`src/rtl/riscv_mem_pkg.sv`:
```
// Shared data-memory types for the RISC-V core data path.
// Provides the default address/data widths and the store-buffer entry layout.
package riscv_mem_pkg;

    localparam int SB_ADDR_W = 32;
    localparam int SB_DATA_W = 32;

    typedef struct packed {
        logic                 valid;
        logic [SB_ADDR_W-1:0] addr;
        logic [SB_DATA_W-1:0] data;
    } sb_entry_t;

endpackage

```
`src/rtl/dmem_sb_match.sv`:
```
// Youngest-first address match over the store-buffer entry array.
// Scans from tail-1 back towards the oldest slot; the first valid entry whose
// full address equals addr_i supplies the forwarded data.
module dmem_sb_match
    import riscv_mem_pkg::*;
#(
    parameter int DEPTH = 4,
    localparam int PTR_W = $clog2(DEPTH)
) (
    input  sb_entry_t            entries_i [DEPTH],
    input  logic [PTR_W-1:0]     tail_i,
    input  logic [SB_ADDR_W-1:0] addr_i,
    output logic                 hit_o,
    output logic [SB_DATA_W-1:0] data_o
);

    logic [PTR_W-1:0] idx;

    // Priority search, youngest entry first; offset DEPTH wraps onto tail itself (oldest when full).
    always_comb begin
        // NOTE: every output of a combinational block gets a default before any branch, so no latch is inferred.
        hit_o  = 1'b0;
        data_o = '0;
        idx    = '0;
        for (int i = 1; i <= DEPTH; i++) begin
            idx = tail_i - PTR_W'(i);
            if (!hit_o && entries_i[idx].valid && (entries_i[idx].addr == addr_i)) begin
                hit_o  = 1'b1;
                data_o = entries_i[idx].data;
            end
        end
    end

endmodule

```
`src/rtl/dmem_store_buffer.sv`:
```
// Posted-write store buffer between the core data port and data memory.
// Stores retire into a DEPTH-entry FIFO and drain in order under MemWReady;
// loads forward from the youngest matching pending store, else read memory.
// Optional feature: define STORE_COALESCE_EN to merge a store into the youngest
// entry when the addresses match (no allocation, never stalls).
// ADDR_W/DATA_W must equal the riscv_mem_pkg widths used by sb_entry_t.
module dmem_store_buffer
    import riscv_mem_pkg::*;
#(
    parameter int DEPTH  = 4,
    parameter int ADDR_W = SB_ADDR_W,
    parameter int DATA_W = SB_DATA_W
) (
    input  logic              CLK,
    input  logic              RST,
    input  logic [ADDR_W-1:0] DataMemAddr,
    input  logic              DataMemRead,
    input  logic              DataMemWrite,
    input  logic [DATA_W-1:0] DataMemWData,
    output logic [DATA_W-1:0] DataMemRData,
    output logic              DataMemStall,
    output logic              MemWrite,
    output logic [ADDR_W-1:0] MemWAddr,
    output logic [DATA_W-1:0] MemWData,
    input  logic              MemWReady,
    output logic [ADDR_W-1:0] MemRAddr,
    input  logic [DATA_W-1:0] MemRData,
    output logic              SbEmpty
);

    localparam int PTR_W = $clog2(DEPTH);
    localparam int CNT_W = PTR_W + 1;

    logic [PTR_W-1:0]  head_q, head_d;
    logic [PTR_W-1:0]  tail_q, tail_d;
    logic [CNT_W-1:0]  count_q, count_d;
    logic [DEPTH-1:0]  valid_q;
    logic [ADDR_W-1:0] addr_q [DEPTH];
    logic [DATA_W-1:0] data_q [DEPTH];

    sb_entry_t         entries [DEPTH];
    logic [PTR_W-1:0]  tail_prev;
    logic              full, pop, push, coalesce;
    logic              fwd_hit;
    logic [DATA_W-1:0] fwd_data;

    assign SbEmpty   = (count_q == '0);
    assign full      = (count_q == CNT_W'(DEPTH));
    assign MemWrite  = !SbEmpty;
    assign MemWAddr  = addr_q[head_q];
    assign MemWData  = data_q[head_q];
    assign pop       = MemWrite && MemWReady;
    assign tail_prev = tail_q - PTR_W'(1);

`ifdef STORE_COALESCE_EN
    // Merge into the youngest entry unless that entry is the one leaving this cycle.
    assign coalesce = DataMemWrite && !SbEmpty && (addr_q[tail_prev] == DataMemAddr)
                      && !(pop && (count_q == CNT_W'(1)));
`else
    assign coalesce = 1'b0;
`endif

    // A full buffer still accepts a store when the head drains in the same cycle.
    assign DataMemStall = DataMemWrite && full && !pop && !coalesce;
    assign push         = DataMemWrite && !DataMemStall && !coalesce;

    // Pack the storage into entry records for the forwarding matcher.
    always_comb begin
        for (int i = 0; i < DEPTH; i++) begin
            entries[i] = '{valid: valid_q[i], addr: addr_q[i], data: data_q[i]};
        end
    end

    dmem_sb_match #(.DEPTH(DEPTH)) u_match (
        .entries_i (entries),
        .tail_i    (tail_q),
        .addr_i    (DataMemAddr),
        .hit_o     (fwd_hit),
        .data_o    (fwd_data)
    );

    assign MemRAddr     = DataMemAddr;
    assign DataMemRData = DataMemRead ? (fwd_hit ? fwd_data : MemRData) : '0;

    // Pointer and occupancy next-state; pointers wrap naturally at DEPTH.
    always_comb begin
        head_d  = head_q;
        tail_d  = tail_q;
        if (pop)  head_d = head_q + PTR_W'(1);
        if (push) tail_d = tail_q + PTR_W'(1);
        count_d = count_q + CNT_W'(push) - CNT_W'(pop);
    end

    // Control state: pointers, count and valid bits, cleared asynchronously.
    always_ff @(posedge CLK or negedge RST) begin
        // NOTE: clocked state uses non-blocking assignments so every register samples pre-edge values.
        if (!RST) begin
            head_q  <= '0;
            tail_q  <= '0;
            count_q <= '0;
            valid_q <= '0;
        end else begin
            head_q  <= head_d;
            tail_q  <= tail_d;
            count_q <= count_d;
            // Push after pop: on a full push+pop head==tail and the slot must stay valid.
            if (pop)  valid_q[head_q] <= 1'b0;
            if (push) valid_q[tail_q] <= 1'b1;
        end
    end

    // Entry payload: written on push, or overwritten in place on coalesce.
    always_ff @(posedge CLK) begin
        // NOTE: payload storage is not reset; valid bits and count alone decide whether it is ever observed.
        if (push) begin
            addr_q[tail_q] <= DataMemAddr;
            data_q[tail_q] <= DataMemWData;
        end else if (coalesce) begin
            data_q[tail_prev] <= DataMemWData;
        end
    end

endmodule

```
`config.mk`:
```
export PLATFORM = ihp-sg13g2
export DESIGN_NAME = dmem_store_buffer
export DESIGN_NICKNAME = d
export VERILOG_FILES = /design/src/rtl/riscv_mem_pkg.sv /design/src/rtl/dmem_sb_match.sv /design/src/rtl/dmem_store_buffer.sv
export SDC_FILE = /design/constraint.sdc
export NUM_CORES = 1
export LEC_CHECK = 0
export BUFFER_PORTS_ARGS = -buffer_cell sg13g2_buf_2
export CORE_MARGIN = 30
export CORE_UTILIZATION = 55
export DETAILED_ROUTE_END_ITERATION = 8
export PLACE_DENSITY = 0.77
export REMOVE_ABC_BUFFERS = 1
export SLEW_MARGIN = 5
export SYNTH_ARGS = -nofsm -noshare
export SYNTH_HDL_FRONTEND = slang
export SYNTH_SLANG_ARGS = --single-unit
```
`constraint.sdc`:
```
create_clock -name CLK -period 2.5 [get_ports CLK]
set_input_delay 0.25 -clock CLK [delete_from_list [all_inputs] [get_ports CLK]]
set_output_delay 0.25 -clock CLK [all_outputs]
set_load 0.02 [all_outputs]
```
==> qor.yml, run 1 <==
outcome:
  status: "complete, but fails checks"
  violations: "negative setup slack"
sta:
  rsz0062_at_grt: "true"
  finalWorstPathRequiredPeriod_ns: 2.87
  fin_worst_skew_ns: 0.0182
  worst-slew-pin-transition_ns: 0.407
  fmax_ghz: 0.349
  finalSetupViolCount: 32
  relSlewSlack: 0.838
  finalCritPeriodShare: 1.15
  hold_viol: 0
  drv_slew: 0
  fanout_violations: 0
  fin_ws_ns: -0.368
yosys:
  synthesis.area_um2: 41600
  syn_inst: 2134
  synth_top_area_share: 0.315
  yosysTopAreaCell: "dfrbpq_1"
  ys_ff_latch: 267
  syn_avg_cell_area_um2: 19.5
  yosys.cell_types.count: 38
  ys_seq_area_frac: 0.315
  ys_warn_count: 1
  synth_area_leaders: "dfrbpq_1 31%, mux4_1 22%, mux2_1 14%, buf_1 6.0%, xnor2_1 3.6%"
  synth_flop_cell: "dfrbpq_1"
pwr:
  power_density_nw_per_um2: 655
  leakage_nw: 2100
  irDropWorstVdd_mv: 25.6
floorplanning:
  core_area_um2: 74700
  die_x_um: 335
  dieArea_um2: 112000
  io_pins: 232
  fp.dieH_um: 335
  rows: 72
  start_util: 0.556
  n_tap_cell: 0
worst_setup_path:
  cp_slowest_cell: "nand4_1"
  worstSetupStartpointType: "register"
  end_kind: "primary output"
  crit_end: "DataMemRData[0]"
  rrSetupSlack_ns: 0.54
  ff2ff_path_depth: 9
  r2r-end: "addr_q[2][1]$_DFFE_PP_"
  crit_fanout: 7
  cpMostUsedCell: "buf_8"
  crit_path_start: "tail_q[1]$_DFFE_PN0P_"
  crit_required_ns: 2.25
  cp_data_arrival_time_ns: 2.62
  crit_chain: "buf_8, buf_16, buf_16, mux2_1, mux2_1, xnor2_1, nand4_1, nor3_2, nand4_1, buf_8, buf_16, buf_8, nand2b_1, a21oi_2, a21o_1, buf_8"
  critical_path.max_stage_delay_ns: 0.27
  worstSetupPathType: "reg -> out"
  r2r_start: "tail_q[0]$_DFFE_PN0P_"
layout:
  utilization: 0.636
  drive_gt1_frac: 0.206
  final_common_cell: "mux2_1"
  n_antenna_cell: 0
  fin_nets: 2664
  stdcell_count: 2568
  final_cell_mix: "325 x mux2_1, 267 x buf_2, 265 x dfrbpq_1, 256 x tiehi, 241 x mux4_1"
  area_growth_pct: 14.3
drt:
  wire_per_inst_um: 37.2
  vias_per_cell: 6.96
  metal2_length_mm: 49.0
  routed_wl_mm: 95.5
  wl_metal4_mm: 4.39
  num_vias: 17900
  wl_metal3_mm: 42.1
  dr.pass1.iters: 5
  ant_nets: 0
  top_layer_used: "Metal5"
  drc: 0
  drt_iter0_markers: 1136
placement:
  dp.cells: 2491
  dp.final_hpwl_mm: 76.2
  globalplace.congestion: 0.600
  port_buffers: 231
grt:
  overflow: 0
  grt_max_degree: 9
  grt_pass1_vias: 17900
  grt_pass1_wl_mm: 139
  antenna_found_initial: 0
  grt.total_usage: 0.107
clock_tree:
  clock_latency_ns: 0.33
  cts_buffers: 43
  htreeDepth: 3
  clock_path_buffers: 3
  root_buffer: "buf_8"
  ctsHoldBuffers: 0
  cts_sinks: 267
  cts_tree: "built"
  path_clk_slew_ns: 0.03
job:
  cap_violations: 0
min_path:
  min_path_type: "in -> async"
flip-flops by register name (all words and copies together), names as in the netlist:
register and count:
addr_q 128, data_q 128, tail_q 2, head_q 2
count_q 3, valid_q 4
where the power goes:
part	internal (mW)	total (mW)	switching (mW)
sequential	8.71	10.7	2.03
combinational	9.32	16.4	7.07
clock	2.64	4.00	1.37
total	20.7	31.1	10.5
what timing repair did:
item	CTS	global route
resized for setup	77	24
pin swaps	27	15
setup endpoints to repair	32	32
setup buffers	21	6
cell type report:
class,count,area (um^2)
multi-input combinational,1380,23700
sequential,267,13100
fill,3481,27200
tie,256,1860
inverter,28,158
clock buffer,50,2070
timing repair buffer,587,6590
metal layers:
metal | global-route usage | up-vias
Metal5 | 0 | -
Metal4 | 0.00399 | 6
Metal3 | 0.169 | 656
Metal2 | 0.263 | 8550
Metal1 | - | 8649
cells in the mapped netlist (31+ instances only):
master	number
buf_2	48
nor4_1	48
mux4_1	241
dfrbpq_1	267
buf_8	32
a21oi_2	31
nand2_1	125
buf_1	341
xnor2_1	102
nor2_1	71
mux2_1	326
nand2b_1	79
o21ai_1	78
a21oi_1	58
a21o_1	37
worst max-delay path, delay by kind of cell, from the launching register on:
kind	cells	cell delay (ns)
DFF	1	0.20
xor gates and xnor gates	1	0.17
AOI/OAI and AO/OA	2	0.17
and+or+nand+nor	4	0.76
muxes	2	0.29
buffers and inverters	7	0.68
worst min path at each step:
| stage | end | slack [ns] | start | cells past startpoint |
|---|---|---|---|---|
| 3_3_place_gp | addr_q[2][3]$_DFFE_PP_ | 0.30 | addr_q[2][3]$_DFFE_PP_ | 2 |
| 2_1_floorplan | valid_q[3]$_DFF_PN0_ | 0.28 | valid_q[3]$_DFF_PN0_ | 2 |
| 5_1_grt | count_q[1]$_DFF_PN0_ | 0.09 | RST | 1 |
| 6_report | count_q[1]$_DFF_PN0_ | 0.13 | RST | 1 |
| 3_5_place_dp | addr_q[2][24]$_DFFE_PP_ | 0.31 | addr_q[2][24]$_DFFE_PP_ | 2 |
| 4_1_cts | count_q[0]$_DFF_PN0_ | 0.09 | RST | 1 |
cells by family after synthesis:
group	share of synthesized area
flip-flops	0.315
buffers and inverters	0.117
multiplexers	0.365
other	0.000175
XOR/XNOR	0.0412
AND/OR/NAND/NOR	0.0953
AO/OA/AOI/OAI	0.0666
through the flow:
step                hold slack (ns)  power (mW)  worst slack (ns)  setup TNS, ns  cell area [um^2]
detailed placement            0.307        26.6            -0.237          -6.32             44200
floorplan                     0.280        22.6             -9.48       -1984.51             38700
finish                        0.133        31.1            -0.368         -10.89             47500
global placement              0.296        26.2            -0.205          -5.67             44200
CTS                          0.0918        30.9            -0.420         -12.69             47300
global route                 0.0881        32.5            -0.592         -17.65             47500
Power figures use the tool's default switching activity.
==> inputs of run 2 (changes only) <==
==> constraint.sdc (replaced) <==
create_clock -name CLK -period 3.2 [get_ports CLK]
set_input_delay 0.32 -clock CLK [delete_from_list [all_inputs] [get_ports CLK]]
set_output_delay 0.32 -clock CLK [all_outputs]
set_load 0.02 [all_outputs]
==> qor.yml, run 2 (synthesized netlist as in run 1, its figures left out) <==
worst_setup_path:
  cp_slowest_cell: "dfrbpq_2"
  critical_path.max_stage_delay_ns: 0.22  # -0.05 ns
  crit_fanout: 6  # -1
  end_kind: "primary output"
  worstSetupStartpointType: "register"
  crit_family: "buffers and inverters"
  worstSetupPathType: "reg -> out"
  crit_chain: "buf_1, buf_2, mux2_1, xnor2_1, nand4_1, o21ai_1, nand4_1, nor4_2, buf_2, or2_2, buf_1, buf_1, a21o_1, a21o_1, buf_2"
  cp_data_arrival_time_ns: 2.70  # +0.08 ns
  path_buf_inv: 6  # -1
  crit_required_ns: 2.88  # +0.63 ns
clock_tree:
  path_clk_slew_ns: 0.03  # about the same
  clock_latency_ns: 0.31  # -0.02 ns
  root_buffer: "buf_8"
  cts_tree: "built"
  htreeDepth: 3  # unchanged
  cts_buffers: 43  # unchanged
  clock_path_buffers: 3  # unchanged
  cts_sinks: 267  # unchanged
floorplanning:
  start_util: 0.556  # unchanged
  dieArea_um2: 112000  # unchanged
  rows: 72  # unchanged
  io_pins: 232  # unchanged
  die_x_um: 335  # unchanged
  n_tap_cell: 0  # unchanged
  core_area_um2: 74700  # unchanged
  fp.dieH_um: 335  # unchanged
sta:
  fin_worst_skew_ns: 0.0123  # -0.00587 ns
  fanout_violations: 0  # unchanged
  finalWorstPathRequiredPeriod_ns: 3.02
  fmax_ghz: 0.331
  finalCritPeriodShare: 0.944
  hold_viol: 0  # unchanged
  fin_ws_ns: 0.180  # +0.548 ns
  worst-slew-pin-transition_ns: 0.781  # +0.374 ns
  drv_slew: 0  # unchanged
  relSlewSlack: 0.688  # -0.149
  finalSetupViolCount: 0  # -100%
pwr:
  internal_power_mw: 15.8  # -23%
  p_switching_mw: 8.06  # -23%
  pwr-share-comb: 0.518  # -0.008
  clkPwrFrac: 0.130  # about the same
  leakage_nw: 2170  # +3.5%
  power_density_nw_per_um2: 524  # -20%
  seqPwrFrac: 0.352  # +0.007
  irDropWorstVdd_mv: 9.28  # -64%
  switching_share: 0.337  # +0.00123
drt:
  drt_iter0_markers: 1053  # -7.3%
  metal2_length_mm: 46.5  # -5.1%
  routed_wl_mm: 93.5  # -2.1%
  wire_per_inst_um: 37.3  # +0.40%
  wl_metal4_mm: 4.12  # -6.0%
  dr.pass1.iters: 5  # unchanged
  wl_metal3_mm: 42.8  # +1.7%
  ant_nets: 0  # unchanged
  vias_per_cell: 6.96  # about the same
  num_vias: 17400  # -2.5%
  drc: 0  # unchanged
layout:
  stdcell_count: 2504  # -2.5%
  final_cell_mix: "325 x mux2_1, 289 x buf_2, 265 x dfrbpq_1, 256 x tiehi, 241 x mux4_1"
  n_antenna_cell: 0  # unchanged
  final_common_cell: "mux2_1"
  reg_top3: "addr_q (128), data_q (128), valid_q (4)"
  area_growth_pct: 9.60
  utilization: 0.610  # -0.0262
  drive_gt1_frac: 0.183  # -0.0223
  fin_nets: 2600  # -2.4%
job:
  cap_violations: 0  # unchanged
grt:
  grt.total_usage: 0.105  # -0.00190
  grt_max_degree: 9  # unchanged
  grt_pass1_vias: 17700  # -1.3%
  overflow: 0  # unchanged
  grt_pass1_wl_mm: 137  # -1.5%
  antenna_found_initial: 0  # unchanged
placement:
  dp.cells: 2436  # -2.2%
  port_buffers: 231  # unchanged
  globalplace.congestion: 0.583  # -2.7%
  dp.final_hpwl_mm: 74.9  # -1.7%
  dp_slack_ns: 0.197  # +0.433 ns
outcome:
  status: "complete, no violations"
min_path:
  min_path_type: "in -> async"
==> run 2: changes by cell type in the layout (fill, tap and decap cells not counted), moves of 5 or more <==
cell,delta
nand2_1,+12
buf_16,-13
nand2_2,-12
buf_1,-13
buf_2,+22
buf_4,-5
buf_8,-55
==> run 2: layer usage <==
layer / track usage / part of all wire / vias to the layer above
Metal1: - / - / 8518
Metal2: 0.252 / 0.50 / 8314
Metal4: 0.00433 / 0.044 / 9
Metal3: 0.171 / 0.46 / 581
Metal5: 0 / 0.00051 / -
==> run 2: final cells by class <==
cell class / count / area (um^2)
Clock buffer: 50 / 2070
Fill cell: 3604 / 29200
Inverter: 28 / 158
Multi-Input combinational cell: 1380 / 23600
Sequential cell: 267 / 13100
Tie cell: 256 / 1860
Timing Repair Buffer: 523 / 4740
==> run 2: final timing paths <==
path	startpoint	to	slack, ns	cells past startpoint
worst max-delay path	tail_q[1]$_DFFE_PN0P_	DataMemRData[31]	0.18	15
worst min-delay path	RST	count_q[2]$_DFF_PN0_	0.21	1
worst max register to register	count_q[0]$_DFF_PN0_	data_q[0][5]$_DFFE_PP_	1.09	7
worst min register to register	addr_q[3][3]$_DFFE_PP_	addr_q[3][3]$_DFFE_PP_	0.31	2
max in group asynchronous	RST	tail_q[0]$_DFFE_PN0P_	2.69	2
min in group CLK	DataMemWData[19]	data_q[0][19]$_DFFE_PP_	0.22	2
==> run 2: repair_timing <==
| action | in CTS | in global routing |
|---|---|---|
| endpoints found under the setup margin | 32 | 32 |
| setup buffers | 4 | 14 |
| pin swaps | 2 | 17 |
| hold buffers | 0 | 0 |
| resized for setup | 12 | 48 |
==> run 2: per-stage QoR <==
step           TNS [ns]  hold slack (ns)  cell area, um^2  power, mW
2_1_floorplan  -1777.05            0.280            38700       19.0
3_3_place_gp          0            0.297            43100       20.2
3_5_place_dp          0            0.307            43100       20.5
4_1_cts               0            0.177            45200       23.7
5_1_grt        -0.00713            0.162            45500       24.9
6_report              0            0.214            45500       23.9
==> run 2: power groups by stage <==
| stage | logic (mW) | clock network (mW) | registers [mW] |
|---|---|---|---|
| after floorplan | 10.6 | 0 | 8.38 |
| after global placement | 11.9 | 0 | 8.23 |
| after detailed placement | 12.1 | 0 | 8.39 |
| after CTS | 12.2 | 3.13 | 8.37 |
| after global routing | 13.1 | 3.25 | 8.58 |
| final | 12.4 | 3.11 | 8.40 |
==> inputs of run 3 (changes only) <==
--- a/config.mk
+++ b/config.mk
@@ -5,11 +5,12 @@
 export SDC_FILE = /design/constraint.sdc
 export NUM_CORES = 1
 export LEC_CHECK = 0
-export BUFFER_PORTS_ARGS = -buffer_cell sg13g2_buf_2
 export CORE_MARGIN = 30
 export CORE_UTILIZATION = 55
+export CTS_BUF_LIST = sg13g2_buf_2 sg13g2_buf_4 sg13g2_buf_8
 export DETAILED_ROUTE_END_ITERATION = 8
-export PLACE_DENSITY = 0.77
+export DONT_BUFFER_PORTS = 1
+export PLACE_DENSITY = 0.76
 export REMOVE_ABC_BUFFERS = 1
 export SLEW_MARGIN = 5
 export SYNTH_ARGS = -nofsm -noshare
==> constraint.sdc (replaced) <==
create_clock -name CLK -period 2.6 [get_ports CLK]
set_input_delay 0.26 -clock CLK [delete_from_list [all_inputs] [get_ports CLK]]
set_output_delay 0.26 -clock CLK [all_outputs]
set_load 0.02 [all_outputs]
==> qor.yml, run 3 (synthesized netlist as in run 1, its figures left out) <==
worst_setup_path:
  worstSetupPathType: "reg -> out"
  rrSetupSlack_ns: 0.48  # -0.61 ns
  path_buf_inv: 6  # unchanged
  r2r_start: "tail_q[1]$_DFFE_PN0P_"
  worstSetupStartpointType: "register"
  critical_path.max_stage_delay_ns: 0.24  # +0.02 ns
  ff2ff_path_depth: 7  # unchanged
  crit_chain: "buf_8, buf_16, mux2_1, mux2_1, xnor2_1, nand4_1, buf_2, nor4_2, nand4_1, buf_8, buf_16, buf_4, nand2_1, a21oi_2, a21o_2"
  end_kind: "primary output"
  cp_slowest_cell: "nand4_1"
  crit_family: "buffers and inverters"
  r2r-end: "data_q[0][13]$_DFFE_PP_"
  cp_data_arrival_time_ns: 2.54  # -0.16 ns
  crit_required_ns: 2.34  # -0.54 ns
  crit_fanout: 8  # +2
outcome:
  status: "complete, but fails checks"
  violations: "negative setup slack"
floorplanning:
  io_pins: 232  # unchanged
  dieArea_um2: 112000  # unchanged
  rows: 72  # unchanged
  fp.dieH_um: 335  # unchanged
  n_tap_cell: 0  # unchanged
  start_util: 0.556  # unchanged
  core_area_um2: 74700  # unchanged
  die_x_um: 335  # unchanged
grt:
  antenna_found_initial: 0  # unchanged
  grt_pass1_wl_mm: 133  # -3.5%
  grt_max_degree: 34  # +25
  grt_pass1_vias: 16800  # -4.9%
  grt.total_usage: 0.102  # -0.00277
  overflow: 0  # unchanged
placement:
  dp.cells: 2205  # -9.5%
  dp.final_hpwl_mm: 72.8  # -2.8%
  port_buffers: 0  # -100%
  dp_slack_ns: 0.00356  # -0.193 ns
  globalplace.congestion: 0.582  # -0.17%
pwr:
  irDropWorstVdd_mv: 13.3  # +43%
  power.total_mw: 27.6  # +16%
  leakage_nw: 2270  # +4.7%
  power_density_nw_per_um2: 638  # +22%
sta:
  fin_ws_ns: -0.202  # -0.382 ns
  worst-slew-pin-transition_ns: 0.719  # -0.0624 ns
  fmax_ghz: 0.357
  hold_viol: 0  # unchanged
  finalCritPeriodShare: 1.08
  finalWorstPathRequiredPeriod_ns: 2.80
  finalSetupViolCount: 32  # +32
  drv_slew: 0  # unchanged
  tns_ns: -5.88  # -5.88 ns
  fanout_violations: 0  # unchanged
  fin_worst_skew_ns: 0.0101  # -0.00225 ns
  rsz0062_at_grt: "true"
  relSlewSlack: 0.713  # +0.0249
clock_tree:
  root_buffer: "buf_8"
  clock_latency_ns: 0.30  # about the same
  cts_sinks: 267  # unchanged
  ctsHoldBuffers: 0  # unchanged
  path_clk_slew_ns: 0.03  # about the same
  clock_path_buffers: 3  # unchanged
  cts_tree: "built"
  htreeDepth: 3  # unchanged
  cts_buffers: 43  # unchanged
layout:
  fin_nets: 2374  # -8.7%
  n_antenna_cell: 0  # unchanged
  final_cell_mix: "323 x mux2_1, 266 x dfrbpq_1, 256 x tiehi, 241 x mux4_1, 173 x buf_1"
  fillers: 3734  # +3.6%
  multiInputGateArea_um2: 23700  # +0.41%
  drive_gt1_frac: 0.131  # -0.0522
  final_common_cell: "mux2_1"
  stdcell_count: 2280  # -8.9%
  reg_top3: "addr_q (128), data_q (128), valid_q (4)"
  register_area_um2: 13100  # about the same
  area_growth_pct: 4.23
drt:
  num_vias: 16500  # -5.6%
  drc: 0  # unchanged
  ant_nets: 0  # unchanged
  drt_iter0_markers: 1015  # -3.6%
  dr.pass1.iters: 5  # unchanged
  routed_wl_mm: 90.5  # -3.2%
  vias_per_cell: 7.22  # +3.7%
  wire_per_inst_um: 39.7  # +6.3%
job:
  cap_violations: 0  # unchanged
min_path:
  min_path_type: "in -> async"
-- run 3: how the worst max path moves through the flow --
| stage | start | endpoint | slack (ns) | cells after the start |
|---|---|---|---|---|
| 6_report | tail_q[1]$_DFFE_PN0P_ | DataMemRData[6] | -0.20 | 15 |
| 3_5_place_dp | tail_q[1]$_DFFE_PN0P_ | DataMemRData[4] | 0.004 | 14 |
| 5_1_grt | tail_q[1]$_DFFE_PN0P_ | DataMemRData[29] | -0.34 | 14 |
| 4_1_cts | tail_q[1]$_DFFE_PN0P_ | DataMemRData[3] | -0.18 | 14 |
| 3_3_place_gp | tail_q[1]$_DFFE_PN0P_ | DataMemRData[21] | 0.09 | 14 |
| 2_1_floorplan | tail_q[1]$_DFFE_PN0P_ | addr_q[2][0]$_DFFE_PP_ | -9.38 | 2 |
-- run 3: cell type report --
cell class              count  share of cell area
tie cells                 256              0.0429
flip-flops and latches    267               0.302
clock inverters             3            0.000461
multi-input cells        1380               0.548
clock buffers              49              0.0267
repair buffers            297              0.0764
inverters                  28             0.00364
-- run 3: worst reg2reg max path: cells and delay by family (launching register included) --
kind / cells / stage delay [ns]
DFF: 1 / 0.21
muxes: 1 / 0.24
and+or+nand+nor: 1 / 0.57
buffers and inverters: 5 / 0.96
-- run 3: where the power goes --
part / internal [mW] / switching [mW]
clock network: 1.39 / 1.09
registers: 8.37 / 1.93
logic: 8.25 / 6.58
-- run 3: metal layers --
metal	track usage	vias to the layer above	wire length, um
Metal4	0.00588	10	4180
Metal5	0	-	57
Metal3	0.166	554	41200
Metal2	0.243	7827	45000
Metal1	-	8062	-
-- run 3: timing repair --
action | CTS | global route
endpoints found under the setup margin | 32 | 32
pin swaps | 28 | 20
resized for setup | 71 | 26
setup buffers | 17 | 7
-- run 3: stage by stage --
step	utilization	instance area [um^2]	hold slack, ns
after global placement	0.556	41500	0.299
after floorplan	-	38700	0.280
after global routing	0.580	43300	0.0109
after CTS	0.577	43100	0.0265
after detailed placement	0.556	41500	0.308
final	0.580	43300	0.0552
